File: config.mk
export PLATFORM = ihp-sg13g2
export DESIGN_NAME = branch_predictor
export DESIGN_NICKNAME = d
export VERILOG_FILES = /design/src/rtl/branch_predictor.sv
export SDC_FILE = /design/constraint.sdc
export NUM_CORES = 2
export LEC_CHECK = 0
export ABC_CLOCK_PERIOD_IN_PS = 5100
export BUFFER_PORTS_ARGS = -buffer_cell sg13g2_buf_2
export CORE_AREA = 18 18 914 1007
export CTS_CLUSTER_SIZE = 6
export DETAILED_ROUTE_END_ITERATION = 16
export DIE_AREA = 0 0 932 1025
export GPL_TIMING_DRIVEN = 0
export PLACE_DENSITY = 0.52
export SETUP_SLACK_MARGIN = 0.2
export SYNTH_ARGS = -nofsm -noshare
export SYNTH_HDL_FRONTEND = slang
export SYNTH_SLANG_ARGS = --single-unit
File: constraint.sdc
create_clock -name clk -period 5.1 [get_ports clk]
set_clock_uncertainty 0.15 [all_clocks]
set_input_delay 0.765 -clock clk [delete_from_list [all_inputs] [get_ports clk]]
set_output_delay 0.765 -clock clk [all_outputs]
set_load 0.01 [all_outputs]
File: src/rtl/branch_predictor.sv
// Dynamic branch predictor: direct-mapped 2-bit counter table with a BTB.
// Looked up by the IF-stage PC, trained by EX-stage outcomes, with branch/miss statistics.
module branch_predictor #(
    parameter int ENTRIES = 64
) (
    input  logic        clk,
    input  logic        rst_n,
    input  logic [31:0] if_pc,
    output logic        pred_taken,
    output logic [31:0] pred_target,
    input  logic        ex_valid,
    input  logic [31:0] ex_pc,
    input  logic        ex_taken,
    input  logic [31:0] ex_target,
    input  logic        ex_pred_taken,
    input  logic [31:0] ex_pred_target,
    output logic        mispredict,
    output logic [31:0] redirect_pc,
    output logic [31:0] stat_branches,
    output logic [31:0] stat_misses
);

    localparam int IDX_W = $clog2(ENTRIES);
    localparam int TAG_W = 30 - IDX_W;

    logic             valid_q [ENTRIES];
    logic [1:0]       cnt_q   [ENTRIES];
    logic [TAG_W-1:0] tag_q   [ENTRIES];
    logic [31:0]      tgt_q   [ENTRIES];

    logic [IDX_W-1:0] if_idx;
    logic [TAG_W-1:0] if_tag;
    logic             if_hit;
    logic [IDX_W-1:0] ex_idx;
    logic [TAG_W-1:0] ex_tag;
    logic             ex_hit;
    logic [3:0]       unused_pc_bits;

    function automatic logic [1:0] sat_step(input logic [1:0] cnt, input logic taken);
        logic [1:0] nxt;
        nxt = cnt;
        if (taken && cnt != 2'd3)
            nxt = cnt + 2'd1;
        else if (!taken && cnt != 2'd0)
            nxt = cnt - 2'd1;
        return nxt;
    endfunction

    function automatic logic [31:0] seq_pc(input logic [31:0] pc);
        return pc + 32'd4;
    endfunction

    assign unused_pc_bits = {if_pc[1:0], ex_pc[1:0]};

    // Lookup stage: reads the pre-update table, no bypass from the EX write port
    assign if_idx      = if_pc[IDX_W+1:2];
    assign if_tag      = if_pc[31:IDX_W+2];
    assign if_hit      = valid_q[if_idx] && (tag_q[if_idx] == if_tag);
    assign pred_taken  = if_hit && cnt_q[if_idx][1];
    assign pred_target = if_hit ? tgt_q[if_idx] : seq_pc(if_pc);

    // Resolve stage: compare the travelling prediction against the real outcome
    assign ex_idx      = ex_pc[IDX_W+1:2];
    assign ex_tag      = ex_pc[31:IDX_W+2];
    assign ex_hit      = valid_q[ex_idx] && (tag_q[ex_idx] == ex_tag);
    assign mispredict  = ex_valid && ((ex_taken != ex_pred_taken) ||
                                      (ex_taken && (ex_pred_target != ex_target)));
    assign redirect_pc = ex_taken ? ex_target : seq_pc(ex_pc);

    always_ff @(posedge clk or negedge rst_n) begin
        if (!rst_n) begin
            for (int i = 0; i < ENTRIES; i++) begin
                valid_q[i] <= 1'b0;
                cnt_q[i]   <= 2'd1;
            end
        end else if (ex_valid) begin
            if (ex_hit) begin
                cnt_q[ex_idx] <= sat_step(cnt_q[ex_idx], ex_taken);
            end else if (ex_taken) begin
                valid_q[ex_idx] <= 1'b1;
                cnt_q[ex_idx]   <= 2'd2;
            end
        end
    end

    // Tag and target need no reset: a cleared valid bit masks whatever they hold
    always_ff @(posedge clk) begin
        if (ex_valid && ex_taken) begin
            tag_q[ex_idx] <= ex_tag;
            tgt_q[ex_idx] <= ex_target;
        end
    end

    always_ff @(posedge clk or negedge rst_n) begin
        if (!rst_n) begin
            stat_branches <= 32'd0;
            stat_misses   <= 32'd0;
        end else begin
            if (ex_valid)
                stat_branches <= stat_branches + 32'd1;
            if (mispredict)
                stat_misses <= stat_misses + 32'd1;
        end
    end

endmodule

File: ihp-sg13g2_excerpts/config.mk
# Excerpt of ihp-sg13g2/config.mk
# The design's config.mk overrides what is set with ?=.
export DONT_USE_CELLS += \
sg13g2_lgcp_1 \
sg13g2_sighold \
sg13g2_slgcp_1 \
sg13g2_dfrbp_2
export MIN_ROUTING_LAYER    ?= Metal2
export MAX_ROUTING_LAYER    ?= Metal5
File: ihp-sg13g2_excerpts/tech.lef
# Excerpt of ihp-sg13g2/lef/sg13g2_tech.lef
LAYER Metal2
  TYPE ROUTING ;
  DIRECTION VERTICAL ;
  PITCH 0.48 ;
  WIDTH 0.20 ;
END Metal2
LAYER Metal3
  TYPE ROUTING ;
  DIRECTION HORIZONTAL ;
  PITCH 0.42 ;
  WIDTH 0.20 ;
END Metal3
LAYER Metal4
  TYPE ROUTING ;
  DIRECTION VERTICAL ;
  PITCH 0.48 ;
  WIDTH 0.20 ;
END Metal4
LAYER Metal5
  TYPE ROUTING ;
  DIRECTION HORIZONTAL ;
  PITCH 0.42 ;
  WIDTH 0.20 ;
END Metal5
# Excerpt of ihp-sg13g2/lef/sg13g2_stdcell.lef
SITE CoreSite
  CLASS CORE ;
  SIZE 0.48 BY 3.78 ;
END CoreSite
File: ihp-sg13g2_excerpts/setRC.tcl
# Excerpt of ihp-sg13g2/setRC.tcl
# kohm/um and pF/um, for estimates until the routed wires are extracted.
set_layer_rc -layer Metal2 -resistance 2.53519E-03 -capacitance 1.69121E-04
set_layer_rc -layer Metal3 -resistance 1.54329E-03 -capacitance 1.82832E-04
set_layer_rc -layer Metal4 -resistance 6.31424E-04 -capacitance 1.66454E-04
set_layer_rc -layer Metal5 -resistance 6.84051E-04 -capacitance 8.57431E-05
set_wire_rc -signal -resistance 2.07259E-03 -capacitance 1.73072E-04
set_wire_rc -clock -resistance 2.48603E-03 -capacitance 1.44812E-04
File: ihp-sg13g2_excerpts/cells.lib
/* Parts of the Liberty data used for synthesis and timing (excerpt, values as in the source). It
   holds, for a selection of cell families, the type with the most total area after synthesis. Some
   cells of the worst setup path after synthesis are included. Some of that path's arcs have their
   delay table, in full. Of an arc's conditions, only those that set its delay on the path are kept.
   Further tables are examples, with their first few index points only. Everything else is left out.
   */
/* ihp-sg13g2/lib/sg13g2_stdcell_typ_1p20V_25C.lib */
library (sg13g2_stdcell_typ_1p20V_25C) {
  delay_model : table_lookup;
  capacitive_load_unit (1,pf);
  leakage_power_unit : "1pW";
  time_unit : "1ns";
  voltage_unit : "1V";
  nom_temperature : 25;
  nom_voltage : 1.2;
  operating_conditions (sg13g2_stdcell_typ_1p20V_25C) {
    process : 1;
    temperature : 25;
    voltage : 1.2;
  }
  lu_table_template (TIMING_DELAY_7x7ds1) {
    variable_1 : input_net_transition;
    variable_2 : total_output_net_capacitance;
  }
  power_lut_template (passive_POWER_7x1ds1) {
    variable_1 : input_transition_time;
  }
  cell (sg13g2_a221oi_1) {
    area : 14.5152;
    pin (Y) {
      direction : "output";
      function : "!((A1*A2)+(B1*B2)+C1)";
      max_capacitance : 0.3;
      timing () {
        related_pin : "A2";
        timing_sense : negative_unate;
        timing_type : combinational;
        when : "(A1 * B1 * !B2 * !C1)";
        cell_rise (TIMING_DELAY_7x7ds1) {
          index_1 ("0.0186, 0.0966, 0.174, 0.3294, 0.6408, 1.263, 2.5074");
          index_2 ("0.001, 0.0234, 0.039, 0.0648, 0.108, 0.18, 0.3");
          values ( \
            "0.118621, 0.318279, 0.455509, 0.682144, 1.06126, 1.69295, 2.74547", \
            "0.148888, 0.349803, 0.48724, 0.714417, 1.09371, 1.72585, 2.77782", \
            "0.16945, 0.373222, 0.510878, 0.738071, 1.11769, 1.74922, 2.80309", \
            "0.200227, 0.415539, 0.554807, 0.782205, 1.16219, 1.79458, 2.84683", \
            "0.241427, 0.486626, 0.633852, 0.867223, 1.24912, 1.88153, 2.93511", \
            "0.2868, 0.592015, 0.759565, 1.01333, 1.41199, 2.05194, 3.10514", \
            "0.339234, 0.742133, 0.949066, 1.24206, 1.68704, 2.36914, 3.44898" \
          );
        }
      }
    }
    pin (A1) {
      direction : "input";
      capacitance : 0.00296655;
    }
    pin (A2) {
      direction : "input";
      capacitance : 0.00300247;
    }
    pin (B1) {
      direction : "input";
      capacitance : 0.00292453;
    }
    pin (B2) {
      direction : "input";
      capacitance : 0.00302059;
    }
    pin (C1) {
      direction : "input";
      capacitance : 0.0028559;
    }
  }
  cell (sg13g2_buf_1) {
    area : 7.2576;
    cell_leakage_power : 110.317;
    pin (X) {
      direction : "output";
      function : "A";
      max_capacitance : 0.3;
    }
    pin (A) {
      direction : "input";
      capacitance : 0.00226339;
    }
  }
  cell (sg13g2_buf_8) {
    area : 23.5872;
    pin (X) {
      direction : "output";
      function : "A";
      max_capacitance : 2.4;
      timing () {
        related_pin : "A";
        timing_sense : positive_unate;
        timing_type : combinational;
        cell_rise (TIMING_DELAY_7x7ds1) {
          index_1 ("0.0186, 0.0966, 0.174, 0.3294, 0.6408, 1.263, 2.5074");
          index_2 ("0.001, 0.1872, 0.312, 0.5184, 0.864, 1.44, 2.4");
          values ( \
            "0.0558704, 0.128711, 0.172578, 0.244419, 0.365035, 0.565099, 0.898737", \
            "0.0936785, 0.167695, 0.211413, 0.283443, 0.403843, 0.604508, 0.938082", \
            "0.118276, 0.194256, 0.23788, 0.309986, 0.430223, 0.630608, 0.964049", \
            "0.153844, 0.234287, 0.277558, 0.348997, 0.468887, 0.668695, 1.00243", \
            "0.202884, 0.292883, 0.335451, 0.406911, 0.526009, 0.725633, 1.05896", \
            "0.269509, 0.377137, 0.419155, 0.489546, 0.608051, 0.806617, 1.13888", \
            "0.359444, 0.487487, 0.536873, 0.606497, 0.725066, 0.923544, 1.25452" \
          );
        }
      }
    }
    pin (A) {
      direction : "input";
      capacitance : 0.00856578;
    }
  }
  cell (sg13g2_dfrbpq_1) {
    area : 48.9888;
    cell_leakage_power : 510.516;
    pin (Q) {
      direction : "output";
      function : "IQ";
      max_capacitance : 0.3;
    }
    pin (CLK) {
      direction : "input";
      capacitance : 0.00276968;
      internal_power () {
        rise_power (passive_POWER_7x1ds1) {
          index_1 ("0.0186, 0.0966");
          values ( \
            "0.0110468, 0.0106605" \
          );
        }
      }
    }
    pin (D) {
      direction : "input";
      capacitance : 0.00141962;
    }
    pin (RESET_B) {
      direction : "input";
      capacitance : 0.00508666;
    }
    ff (IQ,IQN) {
      clear : "RESET_B'";
      clocked_on : "CLK";
      next_state : "D";
    }
  }
  cell (sg13g2_mux2_1) {
    area : 18.144;
    cell_leakage_power : 246.339;
    pin (X) {
      direction : "output";
      function : "(!S*A0)+(S*A1)";
      max_capacitance : 0.3;
    }
    pin (A0) {
      direction : "input";
      capacitance : 0.00278055;
    }
    pin (A1) {
      direction : "input";
      capacitance : 0.00288461;
    }
    pin (S) {
      direction : "input";
      capacitance : 0.00505031;
    }
  }
  cell (sg13g2_o21ai_1) {
    area : 9.072;
    cell_leakage_power : 126.64;
    pin (Y) {
      direction : "output";
      function : "!((A1+A2)*B1)";
      max_capacitance : 0.3;
    }
    pin (A1) {
      direction : "input";
      capacitance : 0.00337155;
    }
    pin (A2) {
      direction : "input";
      capacitance : 0.0033406;
    }
    pin (B1) {
      direction : "input";
      capacitance : 0.00320963;
    }
  }
}
# [Word-level counts from Yosys, hierarchy flattened]
# Memories as Yosys holds them, arrays and structs flattened.
# Index checks and enable logic that the tools add are counted.
[word_totals] reg_bits=256 memories=2 word_cells=195 inputBits=133 mem_bits_rw=3584
[classes] addsub=6 muxes=27 bitwise_logic=7 magnitude_cmp=3 n_eq_ne=5 reduce_logical=15
[memory_table] memory="tgt_q" words=64 width=32 rd=1 rd_clocked_by_memory_dff=0 wr=1 line_no="29" rtl="logic [31:0] tgt_q [ENTRIES];"
[memory_table] memory="tag_q" words=64 width=24 rd=2 rd_clocked_by_memory_dff=0 wr=1 line_no="28" rtl="logic [TAG_W-1:0] tag_q [ENTRIES];"
[ops] cell="$mux 128" n=2
[ops] cell="$bwmux 128" n=1
[ops] cell="$or 64x64->64" n=2
[ops] cell="$add 32x1->32 const B" n=2
[ops] cell="$add 32x3->32 const B" n=2
[ops] cell="$and 64x64->64" n=1
[ops] cell="$mux 32" n=2
[ops] cell="$not 64->64" n=1
[ops] cell="$eq 24x24->1" n=2
[ops] cell="$ne 32x32->1" n=1
[ops] cell="$bmux 2 s6" n=2
[ops] cell="$mux 2" n=9
[ops] cell="$ge 7x7->1 const B" n=2
[ops] cell="$not 6->7" n=2
[ops] cell="$bmux 1 s6" n=2
[ops] cell="$demux 2 s6" n=1
[ops] cell="$logic_and 1x1->1" n=9
[ops] cell="$lt 7x1->1 const B" n=1
[ops] cell="$mux 1" n=7
[ops] cell="$demux 1 s6" n=1
[ops] cell="$reduce_bool 2->1" n=2
[ops] cell="$reduce_and 3->1" n=1
[ops] cell="$add 2x1->2 const B" n=1
[ops] cell="$ne 2x2->1 const B" n=1
[ops] cell="6 further kinds" n=6

# [Logic depth before layout (Yosys ltp)]
[depth] word_depth=12 mapped_depth=20

# [Least setup slack after synthesis]
# Ideal clock, no wire load.
[synth_timing] path_type="in2out" start="input if_pc[2]" end="output pred_target[0]" arrival_ns=2.847 setup_slack_ns=1.338 cell_stages=14 cell_sequence="buf_8 buf_8 buf_4 buf_4 buf_4 mux4_1 mux4_1 a221oi_1 xnor2_1 nor4_1 and4_1 buf_4 buf_4 mux2_1"
[synth_between] elab_chain_cells=6
[synth_rtl] item="start, declared" line_no="8" rtl="input logic [31:0] if_pc,"
[synth_rtl] item="parallel branches: the longest is 5 deep, another holds $mem_v2 64x24"
[synth_rtl] item="$mux 32 *" line_no="60" rtl="assign pred_target = if_hit ? tgt_q[if_idx] : seq_pc(if_pc);"
[synth_rtl] item="end, declared" line_no="10" rtl="output logic [31:0] pred_target,"
# Mark *: on every way between the ends. The select of a mux whose other input is x is not followed.

# [Worst setup path after layout]
[layout_timing] start="input if_pc[2]" end="output pred_target[7]"
# Same word-level chain as after synthesis.

# [Cells and area after synthesis, for the excerpt's cell types]
[synth_cell_usage] lib_cell="dfrbpq_1" n=3840 total_area_um2=188117.0
[synth_cell_usage] lib_cell="mux2_1" n=4003 total_area_um2=72630.4
[synth_cell_usage] lib_cell="buf_1" n=1030 total_area_um2=7475.3
[synth_cell_usage] lib_cell="o21ai_1" n=415 total_area_um2=3764.9
[synth_cell_usage] lib_cell="buf_8" n=119 total_area_um2=2806.9
[synth_cell_usage] lib_cell="a221oi_1" n=179 total_area_um2=2598.2
[synth_cell_usage] lib_cell="other types (31)" n=3974 total_area_um2=74868.8
[synth_cell_usage] lib_cell="total" n=13560 total_area_um2=352261.5

# [Cell delays on the worst setup path before layout]
# Ideal clock, no wire load.
[synth_launch] path_type="in2out" port_arrival_ns=0.7650
[synth_arcs] lib_cell="buf_8" arc="A to X" edge_in_out="rise to rise" input_transition_ns=0.0000 load_cap_pF=0.0463 cell_delay_ns=0.0645
[synth_arcs] lib_cell="buf_8" arc="A to X" edge_in_out="rise to rise" input_transition_ns=0.0355 load_cap_pF=0.0636 cell_delay_ns=0.0887
[synth_arcs] lib_cell="buf_4" arc="A to X" edge_in_out="rise to rise" input_transition_ns=0.0453 load_cap_pF=0.0687 cell_delay_ns=0.1407
[synth_arcs] lib_cell="buf_4" arc="A to X" edge_in_out="rise to rise" input_transition_ns=0.0838 load_cap_pF=0.0669 cell_delay_ns=0.1603
[synth_arcs] lib_cell="buf_4" arc="A to X" edge_in_out="rise to rise" input_transition_ns=0.0828 load_cap_pF=0.0662 cell_delay_ns=0.1591
[synth_arcs] lib_cell="mux4_1" arc="S0 to X" edge_in_out="rise to fall" input_transition_ns=0.0822 load_cap_pF=0.0028 cell_delay_ns=0.2336
[synth_arcs] lib_cell="mux4_1" arc="A3 to X" edge_in_out="fall to fall" input_transition_ns=0.0380 load_cap_pF=0.0030 cell_delay_ns=0.1863
[synth_arcs] lib_cell="a221oi_1" arc="A2 to Y" edge_in_out="fall to rise" input_transition_ns=0.0384 load_cap_pF=0.0103 cell_delay_ns=0.2096
[synth_arcs] lib_cell="xnor2_1" arc="B to Y" edge_in_out="rise to fall" input_transition_ns=0.1974 load_cap_pF=0.0030 cell_delay_ns=0.0978
[synth_arcs] lib_cell="nor4_1" arc="A to Y" edge_in_out="fall to rise" input_transition_ns=0.0496 load_cap_pF=0.0026 cell_delay_ns=0.1444
[synth_arcs] lib_cell="and4_1" arc="D to X" edge_in_out="rise to rise" input_transition_ns=0.1118 load_cap_pF=0.0039 cell_delay_ns=0.1823
[synth_arcs] lib_cell="buf_4" arc="A to X" edge_in_out="rise to rise" input_transition_ns=0.0431 load_cap_pF=0.0255 cell_delay_ns=0.1041
[synth_arcs] lib_cell="buf_4" arc="A to X" edge_in_out="rise to rise" input_transition_ns=0.0433 load_cap_pF=0.0510 cell_delay_ns=0.1250
[synth_arcs] lib_cell="mux2_1" arc="S to X" edge_in_out="rise to fall" input_transition_ns=0.0671 load_cap_pF=0.0100 cell_delay_ns=0.1859
[synth_capture] arrival_ns=2.8473 required_time_ns=4.1850 setup_slack_ns=1.3377

==> metrics <==
Pleak approximately 31000 nW; GRT Residual Overflow 0; CP startpoint kind input port; Warnings, synthesis 1; worst-margin pin slew 1.51 ns; initial DRC count approximately 27000; required time worst endpoint 4.18 ns; CP max FO 8; grt Metal2 use 0.456; layout cell share with drive strength beyond 1 0.119; WS Path Type input port to output port; Rows ~260; endpoint class of the critical path output port; period utilization 1.18; max-fanout violation count 23; worst skew pair latency between 0.6 and 0.7 ns; wl on Metal2 675 mm; Clk pin slew, worst setup/hold paths 0.02 ns; DP Cell Count 18700; Power Density around 200 nW/um2; largest net degree at the start of global routing 17; worst hold-check slack 0.125 ns; post-synth cell types 37; WP data arrival about 5.1 ns; slew margin rel. 0.399; setup violators final 469; Port Buf Inserts ~180; Max Transition Viols Final 0; number of global-route vias before repair 144000; total number of H-tree levels 7; DRC 0; Initial Util 0.399; Pre-antenna DRT Iters 5; final hold vios 0; Tap Count 0; Avg Inst Size Synth 26.0 um2; Final Critical Period between 6 and 7 ns; RSZ-0062 raised after global routing true; final setup margin -0.903 ns; status finished, violations left; via count 159000; first-pass GRT wire length ~2100 mm; Global Route Metal4 Usage 0.101; GR Util Metal3 0.347; Hold Crit Class flop to flop; busiest grt layer Metal2; Layout Cells excl Fill 19800; final-stage net count 19900; commonest non-fill, non-tap cell in the layout mux2_1; gr usage total 0.227; Metal4 Routed Length 296 mm; Placeable Area 884000 um2; CTS buffer count about 840; Layout Utilization 0.497; CTS tree done; DR vias/cell roughly 8.0; failing checks capacitance limit, fanout limit, setup timing; Metal3 WL 724 mm; final antenna-violating net count 0; fmax 0.167 GHz; Final HPWL DP 1400 mm; Post-Syn Area 352000 um2; CTS root buffer buf_16; final WL 1760 mm; RePlAce Congestion 0.663; clock tree buffer depth 5; Sink Count approximately 3800; maxcap violations 1; die height around 1.0 mm; I/O Pins 263; Cells after Synth 13600; commonest non-fill, non-tap cells in the layout mux2_1 (3994), dfrbpq_1 (3840), tiehi (3584), buf_1 (1988), mux4_1 (1258); register area share after synthesis 0.534; initial antenna violation count roughly 130; number of synthesized register bits 3840; P&R area growth vs syn 24.6%; Die Area around 960000 um2; Max IR drop VDD around 5.0 mV; Die Span X 932 um; routed len/inst 88.5 um; Synth Flop Type dfrbpq_1
[metrics by stage]
step	setup TNS (ns)	setup WS, ns	cell area (um2)	power, mW
finish	-92.58	-0.903	439000	89.4
global route	-22.64	-0.735	439000	90.4
CTS	-20.26	-0.679	437000	88.5
detailed placement	-2767.63	-6.11	390000	53.7
global placement	-262.65	-2.13	380000	53.1
floorplan	0	1.34	378000	49.8
[final timing paths]
kind	slack (ns)	cells after the start	start	endpoint
min in group asynchronous	0.97	3	rst_n	stat_branches[17]
setup reg to reg	0.93	17	tag_q[56][1]	cnt_q[80]
hold reg to reg	0.13	1	stat_branches[31]	stat_branches[31]
hold / removal	0.13	1	stat_branches[31]	stat_branches[31]
setup / recovery	-0.90	24	if_pc[2]	pred_target[7]
max in group asynchronous	2.64	6	rst_n	cnt_q[86]
[cells in the mapped netlist (all sizes together), types with 9 or more instances]
cell type,number,area (um2)
inv,72,396
buf,1652,16000
xnor2,107,1550
dfrbpq,3840,188000
and4,34,495
nor2b,51,463
nand3b,25,318
or3,9,114
nand2,348,2530
a21oi,178,1610
o21ai,415,3760
nor3,43,412
mux2,4003,72600
mux4,1258,47900
and2,92,835
a221oi,179,2600
or2,114,1030
xor2,86,1250
and3,24,305
nand2b,258,2340
nor4,44,523
nand4,63,686
a22oi,256,2780
nor2,212,1540
a21o,55,699
nand3,133,1210
[logic make-up after synthesis]
kind of cell,after synthesis,synth area share
muxes,5261,0.342
DFF,3840,0.534
buffers and inverters,1724,0.0466
and+or+nand+nor,1458,0.0367
AOI/OAI and AO/OA,1083,0.0325
xor gates and xnor gates,193,0.00795
other,1,0.0000206
[state kept, by name, summed over array words and instances, names as in the netlist]
name	cells
tgt_q	2048
cnt_q	128
valid_q	64
stat_branches	32
tag_q	1536
stat_misses	32
[critical path: stages]
cell,delay [ns]
buf_16,0.05
buf_16,0.07
buf_1,0.08
buf_8,0.08
buf_8,0.10
buf_16,0.11
buf_4,0.18
buf_1,0.72
mux4_1,0.46
a22oi_1,0.12
a21oi_1,0.13
a21oi_2,0.06
o21ai_1,0.55
xnor2_1,0.21
buf_2,0.13
nand4_1,0.14
nor4_2,0.12
and4_2,0.31
buf_16,0.12
buf_16,0.07
buf_16,0.07
nand3b_1,0.07
nand3_1,0.17
buf_2,0.16
[layer usage]
| metal | vias to the layer above | part of all wire |
|---|---|---|
| Metal1 | 63800 | - |
| Metal3 | 14500 | 0.41 |
| Metal5 | - | 0.034 |
| Metal2 | 78600 | 0.38 |
| Metal4 | 2453 | 0.17 |
[report_power, final]
group | total, mW | internal, mW | switching (mW)
registers | 45.4 | 44.2 | 1.19
logic | 8.74 | 3.82 | 4.91
clock network | 35.3 | 23.9 | 11.4
[layout make-up]
type	instances	area (um2)
fill	47100	445000
sequential	3840	188000
multi-input combinational	7995	148000
clock buffer	837	38000
tie	3584	26000
timing repair buffer	1762	19200
buffer	1652	18500
antenna	96	523
inverter	72	397
[timing repair]
action                     4_1_cts  5_1_grt
setup buffers                  136       23
resized for setup             1255      110
pin swaps                       93       49
hold buffers                     0        0
gates cloned                     0        0
setup endpoints to repair     1127      342
Power figures use the tool's default switching activity.
